### src/rtl/axistream_width_downsizer_pkg.sv
// Shared width helpers for the AXI-stream width converters (downsizer, FIFO, upsizer).
package axistream_width_downsizer_pkg;

   // Counter width for a 0..value-1 index; never narrower than one bit.
   function automatic int axis_clog2(input int value);
      int r;
      r = 0;
      for (int v = value - 1; v > 0; v = v >> 1) begin
         r++;
      end
      return (r < 1) ? 1 : r;
   endfunction

   function automatic int axis_ow(input int in_width, input int ratio);
      return in_width / ratio;
   endfunction

endpackage

### src/rtl/axistream_width_downsizer.sv
// Splits each IN_WIDTH word into RATIO narrow beats; beat 0 one cycle after the load,
// next word loads on the last beat's handshake (no bubble); dest stalls hold word and index.
module axistream_width_downsizer
   import axistream_width_downsizer_pkg::*;
#(
   parameter int IN_WIDTH  = 32,
   parameter int RATIO     = 4,
   parameter bit MSB_FIRST = 1'b0,
   localparam int OW       = axis_ow(IN_WIDTH, RATIO),
   localparam int BW       = axis_clog2(RATIO)
) (
   input  logic                clk,
   input  logic                rst_n,
   input  logic                src_tvalid,
   output logic                src_tready,
   input  logic [IN_WIDTH-1:0] src_tdata,
   input  logic                src_tlast,
   output logic                dest_tvalid,
   input  logic                dest_tready,
   output logic [OW-1:0]       dest_tdata,
   output logic                dest_tlast,
   output logic                busy
);

   localparam logic [BW-1:0] LAST_IDX = BW'(RATIO - 1);

   generate
      if ((IN_WIDTH % RATIO) != 0 || RATIO < 2 || RATIO > 256) begin : g_bad_params
         $error("axistream_width_downsizer: IN_WIDTH must be a multiple of RATIO, RATIO in 2..256");
      end
   endgenerate

   logic [IN_WIDTH-1:0] r_word;
   logic                r_last;
   logic                r_full;
   logic [BW-1:0]       r_beat_idx;

   logic                w_last_beat;
   logic                w_load;
   logic                w_dest_hs;
   logic [BW-1:0]       w_slice;

   // Explicit compare so a non power-of-two RATIO never runs past its last slice.
   assign w_last_beat = (r_beat_idx == LAST_IDX);
   assign src_tready  = rst_n && (!r_full || (dest_tready && w_last_beat));
   assign w_load      = src_tvalid && src_tready;
   assign w_dest_hs   = r_full && dest_tready;

   always_ff @(posedge clk or negedge rst_n) begin
      if (!rst_n) begin
         r_full     <= 1'b0;
         r_last     <= 1'b0;
         r_beat_idx <= '0;
      end else if (w_load) begin
         r_full     <= 1'b1;
         r_last     <= src_tlast;
         r_beat_idx <= '0;
      end else if (w_dest_hs) begin
         if (w_last_beat) begin
            r_full     <= 1'b0;
            r_beat_idx <= '0;
         end else begin
            r_beat_idx <= r_beat_idx + 1'b1;
         end
      end
   end

   // Payload needs no reset: it is only observable while r_full is set.
   always_ff @(posedge clk) begin
      if (w_load) begin
         r_word <= src_tdata;
      end
   end

   assign w_slice = MSB_FIRST ? (LAST_IDX - r_beat_idx) : r_beat_idx;

   always_comb begin
      dest_tdata = '0;
      for (int i = 0; i < RATIO; i++) begin
         if (w_slice == BW'(i)) begin
            dest_tdata = r_word[i*OW +: OW];
         end
      end
   end

   assign dest_tvalid = r_full;
   assign dest_tlast  = r_full && r_last && w_last_beat;
   assign busy        = r_full;

endmodule
### config.mk
export PLATFORM = ihp-sg13g2
export DESIGN_NAME = axistream_width_downsizer
export DESIGN_NICKNAME = d
export VERILOG_FILES = /design/src/rtl/axistream_width_downsizer_pkg.sv /design/src/rtl/axistream_width_downsizer.sv
export SDC_FILE = /design/constraint.sdc
export NUM_CORES = 1
export LEC_CHECK = 0
export ABC_AREA = 1
export BUFFER_PORTS_ARGS = -buffer_cell sg13g2_buf_4
export CORE_ASPECT_RATIO = 0.8
export CORE_UTILIZATION = 40
export DETAILED_ROUTE_END_ITERATION = 8
export RECOVER_POWER = 100
export SETUP_SLACK_MARGIN = 0.15
export SLEW_MARGIN = 20
export SYNTH_ARGS = -nofsm -noshare
export SYNTH_HDL_FRONTEND = slang
export SYNTH_SLANG_ARGS = --single-unit
### constraint.sdc
create_clock -name clk -period 1.5 [get_ports clk]
set_input_delay 0.3 -clock clk [delete_from_list [all_inputs] [get_ports clk]]
set_output_delay 0.3 -clock clk [all_outputs]
set_load 0.02 [all_outputs]
==> results of run 1 <==
==> worst paths after layout <==
kind	startpoint	end	slack (ns)	cells after the start
worst max-delay path	r_beat_idx[0]$_DFFE_PN0P_	dest_tdata[5]	0.20	5
worst min-delay path	src_tdata[29]	r_word[29]$_DFFE_PP_	0.25	3
worst max register to register	r_beat_idx[0]$_DFFE_PN0P_	r_word[19]$_DFFE_PP_	0.25	8
worst min register to register	r_last$_DFFE_PN0P_	r_last$_DFFE_PN0P_	0.29	2
max in group asynchronous	rst_n	r_last$_DFFE_PN0P_	0.95	2
min in group asynchronous	rst_n	r_beat_idx[1]$_DFFE_PN0P_	0.35	1
==> flip-flops by register name (all words and copies together) (netlist names) <==
name / count
busy: 1
r_beat_idx: 2
r_last: 1
r_word: 32
==> final cells by class <==
cell class                 instances  area share
tie                               32      0.0540
multi-input combinational        141       0.287
timing repair buffer              81       0.212
inverter                           1     0.00126
clock inverter                     4     0.00506
clock buffer                       9      0.0304
sequential                        36       0.410
==> worst max-delay path, cell delays in order, from the launching register on <==
cell and delay (ns):
dfrbpq_1 0.24, nor2b_2 0.16, buf_4 0.13, a22oi_1 0.08, nand2_1 0.07, buf_4 0.11
==> through the flow <==
stage               setup WS [ns]   util  cell area [um^2]  hold slack, ns
CTS                         0.172  0.579              4330           0.238
floorplan                   0.382      -              3390           0.264
detailed placement          0.210  0.557              4160           0.279
finish                      0.197  0.576              4300           0.247
global route               0.0710  0.576              4300           0.232
global placement            0.267  0.557              4160           0.277
==> power by group through the flow <==
stage          clock network [mW]  logic [mW]  registers (mW)
6_report                    0.456        1.20            2.15
5_1_grt                     0.515        1.35            2.19
4_1_cts                     0.470        1.26            2.15
3_5_place_dp                    0        1.24            2.16
3_3_place_gp                    0        1.23            2.16
2_1_floorplan                   0       0.711            2.11
==> cells in the final DEF, fill, tap and decap left out <==
| cell | netlist | layout |
|---|---|---|
| tiehi | 1 | 32 |
| buf_4 | 5 | 53 |
| nand2_1 | 79 | 79 |
| nand3_1 | 5 | 5 |
| buf_2 | 1 | 3 |
| nor2_2 | 0 | 1 |
| inv_1 | 1 | 5 |
| nor2b_1 | 3 | 2 |
| nor2b_2 | 0 | 1 |
| buf_1 | 11 | 34 |
| xnor2_1 | 1 | 1 |
| nand4_1 | 33 | 33 |
| and2_1 | 3 | 3 |
| dfrbpq_2 | 0 | 1 |
| a22oi_1 | 14 | 14 |
| dfrbpq_1 | 36 | 35 |
| and3_1 | 1 | 1 |
| a21oi_1 | 1 | 1 |
==> layer usage <==
| metal | part of all wire | vias up | track usage |
|---|---|---|---|
| Metal1 | - | 894 | - |
| Metal2 | 0.53 | 702 | 0.165 |
| Metal3 | 0.46 | 21 | 0.107 |
| Metal4 | 0.016 | 0 | 0 |
| Metal5 | 0 | - | 0 |
==> kinds of logic (layout without fill, tap and decap cells) <==
group | count (synthesis) | after routing | synth area share
simple gates | 125 | 125 | 0.332
flops | 36 | 36 | 0.557
buf+inv | 18 | 95 | 0.0527
compound gates | 15 | 15 | 0.0508
other cells | 1 | 32 | 0.00229
xor+xnor | 1 | 1 | 0.00459
==> repair_timing <==
action | CTS | global route
setup buffers | 0 | 4
pin swaps | 0 | 3
hold endpoints to repair | 0 | 0
resized for setup | 5 | 5
endpoints found under the setup margin | 8 | 8
==> metrics.yaml, run 1 <==
multiInputGateArea_mm2: 0.00124
synthTopCellsByArea: "dfrbpq_1 (56%), nand2_1 (18%), nand4_1 (11%), a22oi_1 (4.8%), buf_1 (2.5%)"
min_period_over_period: 0.869
peakVddDrop_uv: 20400
via_per_inst: 5.32
critPathCaptureType: "output port"
die_width_um: 134
htreeDepth: 3
power.density_mw_per_mm2: 884
cts_tree: "done"
drt-initial-drc-count: 75
p_comb_frac: 0.315
layout.nets: 339
port_buffers: 48
ant_nets: 0
hpwl_um: 5390
fmax_mhz: 767
root_buffer: "buf_4"
gp_congestion: 0.492
final_cells: 304
start_util: 0.424
final_hold_viol_count: 0
clock_latency_ns: 0.23
drc: 0
wl_metal3_um: 3120
yosys_warnings: 1
totalPowerFinal_mw: 3.80
p_clk_frac: 0.120
p_seq_frac: 0.565
leakagePower_nw: 218
p_switching_mw: 1.08
dpl.cell_count: 287
cap_violations: 0
dr_wl_metal4_um: 109
grt_max_degree: 9
intPower_mw: 2.72
antenna_found_initial: 0
grt-ovfl-total: 0
routedWlPerCell_um: 22.4
dr.pass1.iters: 4
fin_crit_ns: 1.30
ys_seq_area_frac: 0.557
yosysUniqueCellTypes: 16
syn_inst: 196
numCtsBuffers: 9
syn-cell-area_mm2: 0.00317
io_pins: 49
min-delay-path-class: "input pin to register"
dieHeight_um: 115
outcome: "completed"
fill_cells: 439
setup_violations: 0
ctsHoldBuffers: 0
grt_pass1_vias: 1754
wl_um: 6820
crit_type: "register to output port"
die_area_mm2: 0.0154
synth.cells.most_frequent: "nand2_1 (79), dfrbpq_1 (36), nand4_1 (33)"
seqCellArea_mm2: 0.00177
worstPathRequired_ns: 1.20
rsz0062_at_grt: "yes"
synth.most_common_cell: "nand2_1"
num_antenna_cells: 0
drv_fanout: 0
cts_buffer_depth: 2
report.final.slew_viol_count: 0
nWellTaps: 0
sw_frac_of_total: 0.285
drive_gt1_frac: 0.194
ys_ff_latch: 36
cts_num_sinks: 36
syn2layout_area_growth_pct: 35.9
num_rows: 20
worst_slew_pin_slew_ns: 0.199
synth_top_area_share: 0.557
metal2_length_um: 3590
start_kind: "register"
skew_ns: 0.00467
ys.flop_type: "dfrbpq_1"
fp.coreArea_mm2: 0.00748
grt_usage: 0.0663
relSlewSlack: 0.920
yosys.area.top_type: "dfrbpq_1"
syn_avg_cell_area_um2: 16.2
finalSetupTns_ns: 0
num_vias: 1617
crit_arrival_ns: 1.00
critPathMaxFanout: 7
path_clk_slew_ns: 0.04
grt_first_pass_wirelength_um: 10900
Power figures use the tool's default switching activity.
==> run 2: changes to the inputs <==
==> constraint.sdc (replaced) <==
create_clock -name clk -period 1.5 [get_ports clk]
set_input_delay 0 -clock clk [delete_from_list [all_inputs] [get_ports clk]]
set_output_delay 0 -clock clk [all_outputs]
set_load 0.02 [all_outputs]
==> run 2 against run 1 <==
Compared with the run above:
- via count up 6.1%
- sequential power about the same
- hold slack worse by 0.20 ns
- utilization up 5.7 points
- wire length up 13%
- cell count up 7.9%
- combinational power down 6%
- global-route usage up 0.75 points
- highest routed layer is now Metal5
==> metrics.yaml, run 2 (synthesis results as in run 1) <==
outcome: "completed"
drt-initial-drc-count: 191
crit_chain: "nor2b_1 -> a22oi_1 -> nand3_1 -> buf_1"
dieHeight_um: 115
die_area_mm2: 0.0154
top_register: "r_word"
port_buffers: 48
cap_violations: 0
cts_setup_buffers: 0
num_antenna_cells: 0
wl_um: 7680
ant_nets: 0
seqCellArea_mm2: 0.00176
crit_type: "register to output port"
grtUsagemetal3: 0.107
crit_slowest_cell: "nor2b_1"
layout_common_cells: "nand2_1 (79), buf_4 (44), dfrbpq_1 (36), dlygate4sd3_1 (36), buf_1 (34)"
root_buffer: "buf_4"
fin_crit_ns: 1.23
grt_max_degree: 9
num_rows: 20
grt.busiest_layer: "Metal2"
gp_congestion: 0.498
start_kind: "register"
final_common_cell: "nand2_1"
max_stage_delay_ns: 0.39
worst_slew_pin_slew_ns: 0.432
io_pins: 49
layout.nets: 363
antenna_found_initial: 0
crit_arrival_ns: 1.23
via_per_inst: 5.23
nWellTaps: 0
hpwl_um: 5570
critPathCaptureType: "output port"
routedWlPerCell_um: 23.4
cts_num_sinks: 36
fmax_mhz: 814
path_clk_slew_ns: 0.04
drive_gt1_frac: 0.137
grt-ovfl-total: 0
dpl_worst_slack_ns: 0.337
grt_pass1_vias: 1836
start_util: 0.424
dr.pass1.iters: 4
final_hold_viol_count: 0
min_from: "dest_tready"
worstPathRequired_ns: 1.50
r2r_start: "r_beat_idx[1]$_DFFE_PN0P_"
crit_family: "simple AND/OR/NAND/NOR gates"
htreeDepth: 3
setup_violations: 0
grt_util_metal4: 0
fp.coreArea_mm2: 0.00748
top_regs: "r_word x32, r_beat_idx x2"
numCtsBuffers: 9
drc: 0
leakagePower_nw: 202
fill_cells: 402
relSlewSlack: 0.828
peakVddDrop_uv: 5550
min-delay-path-class: "input pin to register"
drv_fanout: 0
num_vias: 1715
critPathMaxFanout: 8
rsz0062_at_grt: "no"
multiInputGateArea_mm2: 0.00123
path_buf_inv: 1
report.final.slew_viol_count: 0
grt_first_pass_wirelength_um: 12100
use_metal2: 0.201
cts_buffer_depth: 2
cts_tree: "done"
fin_ws_ns: 0.271
die_width_um: 134
largest_register_ffs: 32
clock_latency_ns: 0.23
skew_ns: 0.00418
finalSetupTns_ns: 0
syn2layout_area_growth_pct: 49.3
min_period_over_period: 0.819
crit_start: "r_beat_idx[1]$_DFFE_PN0P_"
grt_usage: 0.0738
power.density_mw_per_mm2: 789
## run 2: cell count changes in the layout (fill, tap and decap cells not counted)
cell,change
dlygate4sd3_1,+36
nor2_2,-1
buf_2,-3
buf_4,-9
dfrbpq_1,+1
nor2_1,+1
dfrbpq_2,-1
## run 2: power by group
| group | total [mW] | switching [mW] | internal (mW) |
|---|---|---|---|
| clock | 0.455 | 0.228 | 0.228 |
| combinational | 1.13 | 0.681 | 0.444 |
| sequential | 2.15 | 0.188 | 1.96 |
| total | 3.73 | 1.10 | 2.63 |
## run 2: area by class of cell
class | count | area share
multi-input cells | 141 | 0.261
clock buffers | 9 | 0.0276
clock inverters | 4 | 0.00460
inverters | 1 | 0.00115
flip-flops and latches | 36 | 0.373
tie cells | 32 | 0.0491
repair buffers | 105 | 0.284
## run 2: per-stage QoR
step,util,hold slack [ns],power [mW],area (um^2),cells
3_5_place_dp,0.546,0.185,3.39,4080,279
5_1_grt,0.633,0.0503,3.96,4730,328
6_report,0.633,0.0482,3.73,4730,328
3_3_place_gp,0.546,0.181,3.35,4080,279
2_1_floorplan,-,0.0970,2.82,3390,227
4_1_cts,0.645,0.0375,3.90,4820,328
## run 2: final timing paths
kind                                        endpoint  slack (ns)  cells after the start
setup reg to reg                 r_word[1]$_DFFE_PP_        0.28                      7
setup / recovery                       dest_tdata[2]        0.27                      4
max in group asynchronous         r_last$_DFFE_PN0P_        0.83                      3
hold reg to reg                 r_word[12]$_DFFE_PP_        0.29                      2
hold / removal             r_beat_idx[0]$_DFFE_PN0P_        0.05                      4
min in group asynchronous  r_beat_idx[1]$_DFFE_PN0P_        0.42                      2
## run 2: worst min-delay path, delay by kind of cell
family / cells / cell delay [ns]
simple gates: 2 / 0.11
compound gates: 1 / 0.07
buf+inv: 1 / 0.06
## run 2: repair_timing
action | 4_1_cts | 5_1_grt
hold buffers | 36 | 0
endpoints found under the hold margin | 36 | 0
gates resized for setup | 0 | 1
endpoints found under the setup margin | 0 | 1
## run 2: metal layers
metal,routed length [um],vias to the layer above
Metal1,-,936
Metal4,247,2
Metal2,4260,742
Metal3,3170,35
Metal5,3,-
==> run 3: changes to the inputs <==
Settings changed: ABC_AREA 1 to 0, PLACE_DENSITY set to 0.67.
Clock period 1.5 ns to 1 ns, I/O delays scaled along.
==> run 3 against run 2 <==
Compared with the run above:
- register-to-register slack got worse by 0.23 ns
- via count fell by 34%
- wire length fell by 28%
- flip-flop and latch count did not move
- clock skew fell by 0.0016 ns
- sequential power rose by 47%
- combinational power rose by 120%
==> metrics.yaml, run 3 <==
outcome: "completed"
worstPathRequired_ns: 1.11
placedInstanceArea_mm2: 0.00387
rsz0062_at_grt: "yes"
synthTopCellsByArea: "dfrbpq_1 (59%), mux2_1 (20%), mux4_1 (10%), buf_16 (4.5%), xor2_1 (0.97%)"
start_kind: "register"
io_pins: 49
root_buffer: "buf_4"
report.final.slew_viol_count: 0
min-delay-path-class: "input pin to register"
synth.most_common_cell: "dfrbpq_1"
totalPowerFinal_mw: 6.31
p_seq_frac: 0.503
p_comb_frac: 0.392
hold_depth: 4
via_per_inst: 4.64
layout.nets: 277
num_rows: 20
worst_slew_pin_slew_ns: 0.132
drv_fanout: 0
numCtsBuffers: 9
layout_common_cells: "buf_4 (51), dfrbpq_1 (35), dlygate4sd3_1 (34)"
dpl_worst_slack_ns: 0.0445
cap_violations: 0
power.density_mw_per_mm2: 1270
yosys_warnings: 1
cts_num_sinks: 36
nWellTaps: 0
port_buffers: 48
p_switching_mw: 1.38
top_register: "r_word"
dieHeight_um: 112
grt_usage: 0.0532
fin_area_mm2: 0.00495
hpwl_um: 3970
final_util: 0.683
routedWlPerCell_um: 22.7
reg2reg_depth: 5
synth_top_area_share: 0.589
antenna_found_initial: 0
skew_ns: 0.00262
ant_nets: 0
grt-ovfl-total: 0
path_clk_slew_ns: 0.04
grt_max_degree: 9
ys.flop_type: "dfrbpq_1"
drt-initial-drc-count: 40
fin_ws_ns: 0.0539
p_clk_frac: 0.105
hold_slack_ns: 0.0594
intPower_mw: 4.93
finalSetupTns_ns: 0
clock_latency_ns: 0.22
setup_violations: 0
min_period_over_period: 0.946
relSlewSlack: 0.947
final_common_cell: "buf_4"
start_util: 0.412
final_hold_viol_count: 0
fmax_mhz: 1060
fin_crit_ns: 0.946
die_width_um: 132
die_area_mm2: 0.0148
htreeDepth: 3
syn-cell-area_mm2: 0.00299
dr.pass1.iters: 3
leakagePower_nw: 201
yosysUniqueCellTypes: 17
num_antenna_cells: 0
critPathCaptureType: "register"
syn_inst: 98
critPathMaxFanout: 8
dpl.cell_count: 183
ys_seq_area_frac: 0.589
syn_avg_cell_area_um2: 30.5
syn2layout_area_growth_pct: 65.6
crit_type: "register to register"
drive_gt1_frac: 0.293
yosys.area.top_type: "dfrbpq_1"
fp.coreArea_mm2: 0.00726
grt_first_pass_wirelength_um: 8400
wl_um: 5490
crit_arrival_ns: 1.05
num_vias: 1124
top_regs: "r_word x32, r_beat_idx x2"
gp_congestion: 0.511
largest_register_ffs: 32
sw_frac_of_total: 0.218
synth.cells.most_frequent: "dfrbpq_1 (36), mux2_1 (33), mux4_1 (8)"
peakVddDrop_uv: 25200
grt_pass1_vias: 1285
ys_ff_latch: 36
cts_buffer_depth: 2
cts_tree: "done"
drc: 0
final_cells: 242
[run 3: cell types whose count changed in the layout (fill, tap and decap cells not counted), moves of 8 or more]
cell,change
mux2_1,+33
nand2_1,-77
buf_8,+8
mux4_1,+8
buf_1,-20
nand4_1,-33
a22oi_1,-14
[run 3: final cells by class]
type / count / area (um^2)
clock buffer: 9 / 131
clock inverter: 4 / 21.8
fill: 302 / 2300
inverter: 1 / 5.44
multi-input combinational: 53 / 1040
sequential: 36 / 1770
tie: 32 / 232
timing repair buffer: 107 / 1760
[run 3: per-layer routing]
| layer | vias to the layer above | routed length [um] | GRT usage |
|---|---|---|---|
| Metal5 | - | 0 | 0 |
| Metal4 | 0 | 21 | 0 |
| Metal3 | 4 | 2490 | 0.0897 |
| Metal2 | 465 | 2980 | 0.129 |
| Metal1 | 655 | - | - |
[run 3: cell families after synthesis]
family | count (synthesis) | share of synthesized area
and+or+nand+nor | 7 | 0.0206
other | 1 | 0.00243
buffers and inverters | 8 | 0.0637
muxes | 41 | 0.302
xor gates and xnor gates | 2 | 0.00970
DFF | 36 | 0.589
AOI/OAI and AO/OA | 3 | 0.0121
[run 3: path summary, 6_finish.rpt]
path / end / slack (ns) / from
setup / recovery: r_word[13]$_DFFE_PP_ / 0.05 / r_beat_idx[0]$_DFFE_PN0P_
hold / removal: r_beat_idx[0]$_DFFE_PN0P_ / 0.06 / dest_tready
setup reg to reg: r_word[13]$_DFFE_PP_ / 0.05 / r_beat_idx[0]$_DFFE_PN0P_
hold reg to reg: r_word[7]$_DFFE_PP_ / 0.32 / r_word[7]$_DFFE_PP_
max in group asynchronous: r_last$_DFFE_PN0P_ / 0.42 / rst_n
min in group asynchronous: r_beat_idx[1]$_DFFE_PN0P_ / 0.55 / rst_n
[run 3: timing repair]
item                                    CTS  global route
hold buffers                             34             0
setup buffers                             9             3
pin swaps                                 2             2
endpoints found under the setup margin   38            45
hold endpoints to repair                 37             0
resized for setup                        27            11
[run 3: power by group through the flow]
stage | clock network [mW] | logic, mW | registers, mW
2_1_floorplan | 0 | 1.33 | 3.12
4_1_cts | 0.690 | 2.48 | 3.19
5_1_grt | 0.758 | 2.63 | 3.24
6_report | 0.665 | 2.47 | 3.17
3_5_place_dp | 0 | 1.97 | 3.20
3_3_place_gp | 0 | 1.96 | 3.17
[run 3: worst max-delay path, cell delays in order (launching register included)]
cell	delay [ns]
dfrbpq_1	0.20
nand3_1	0.12
a21oi_2	0.14
buf_8	0.13
buf_16	0.08
mux2_1	0.15
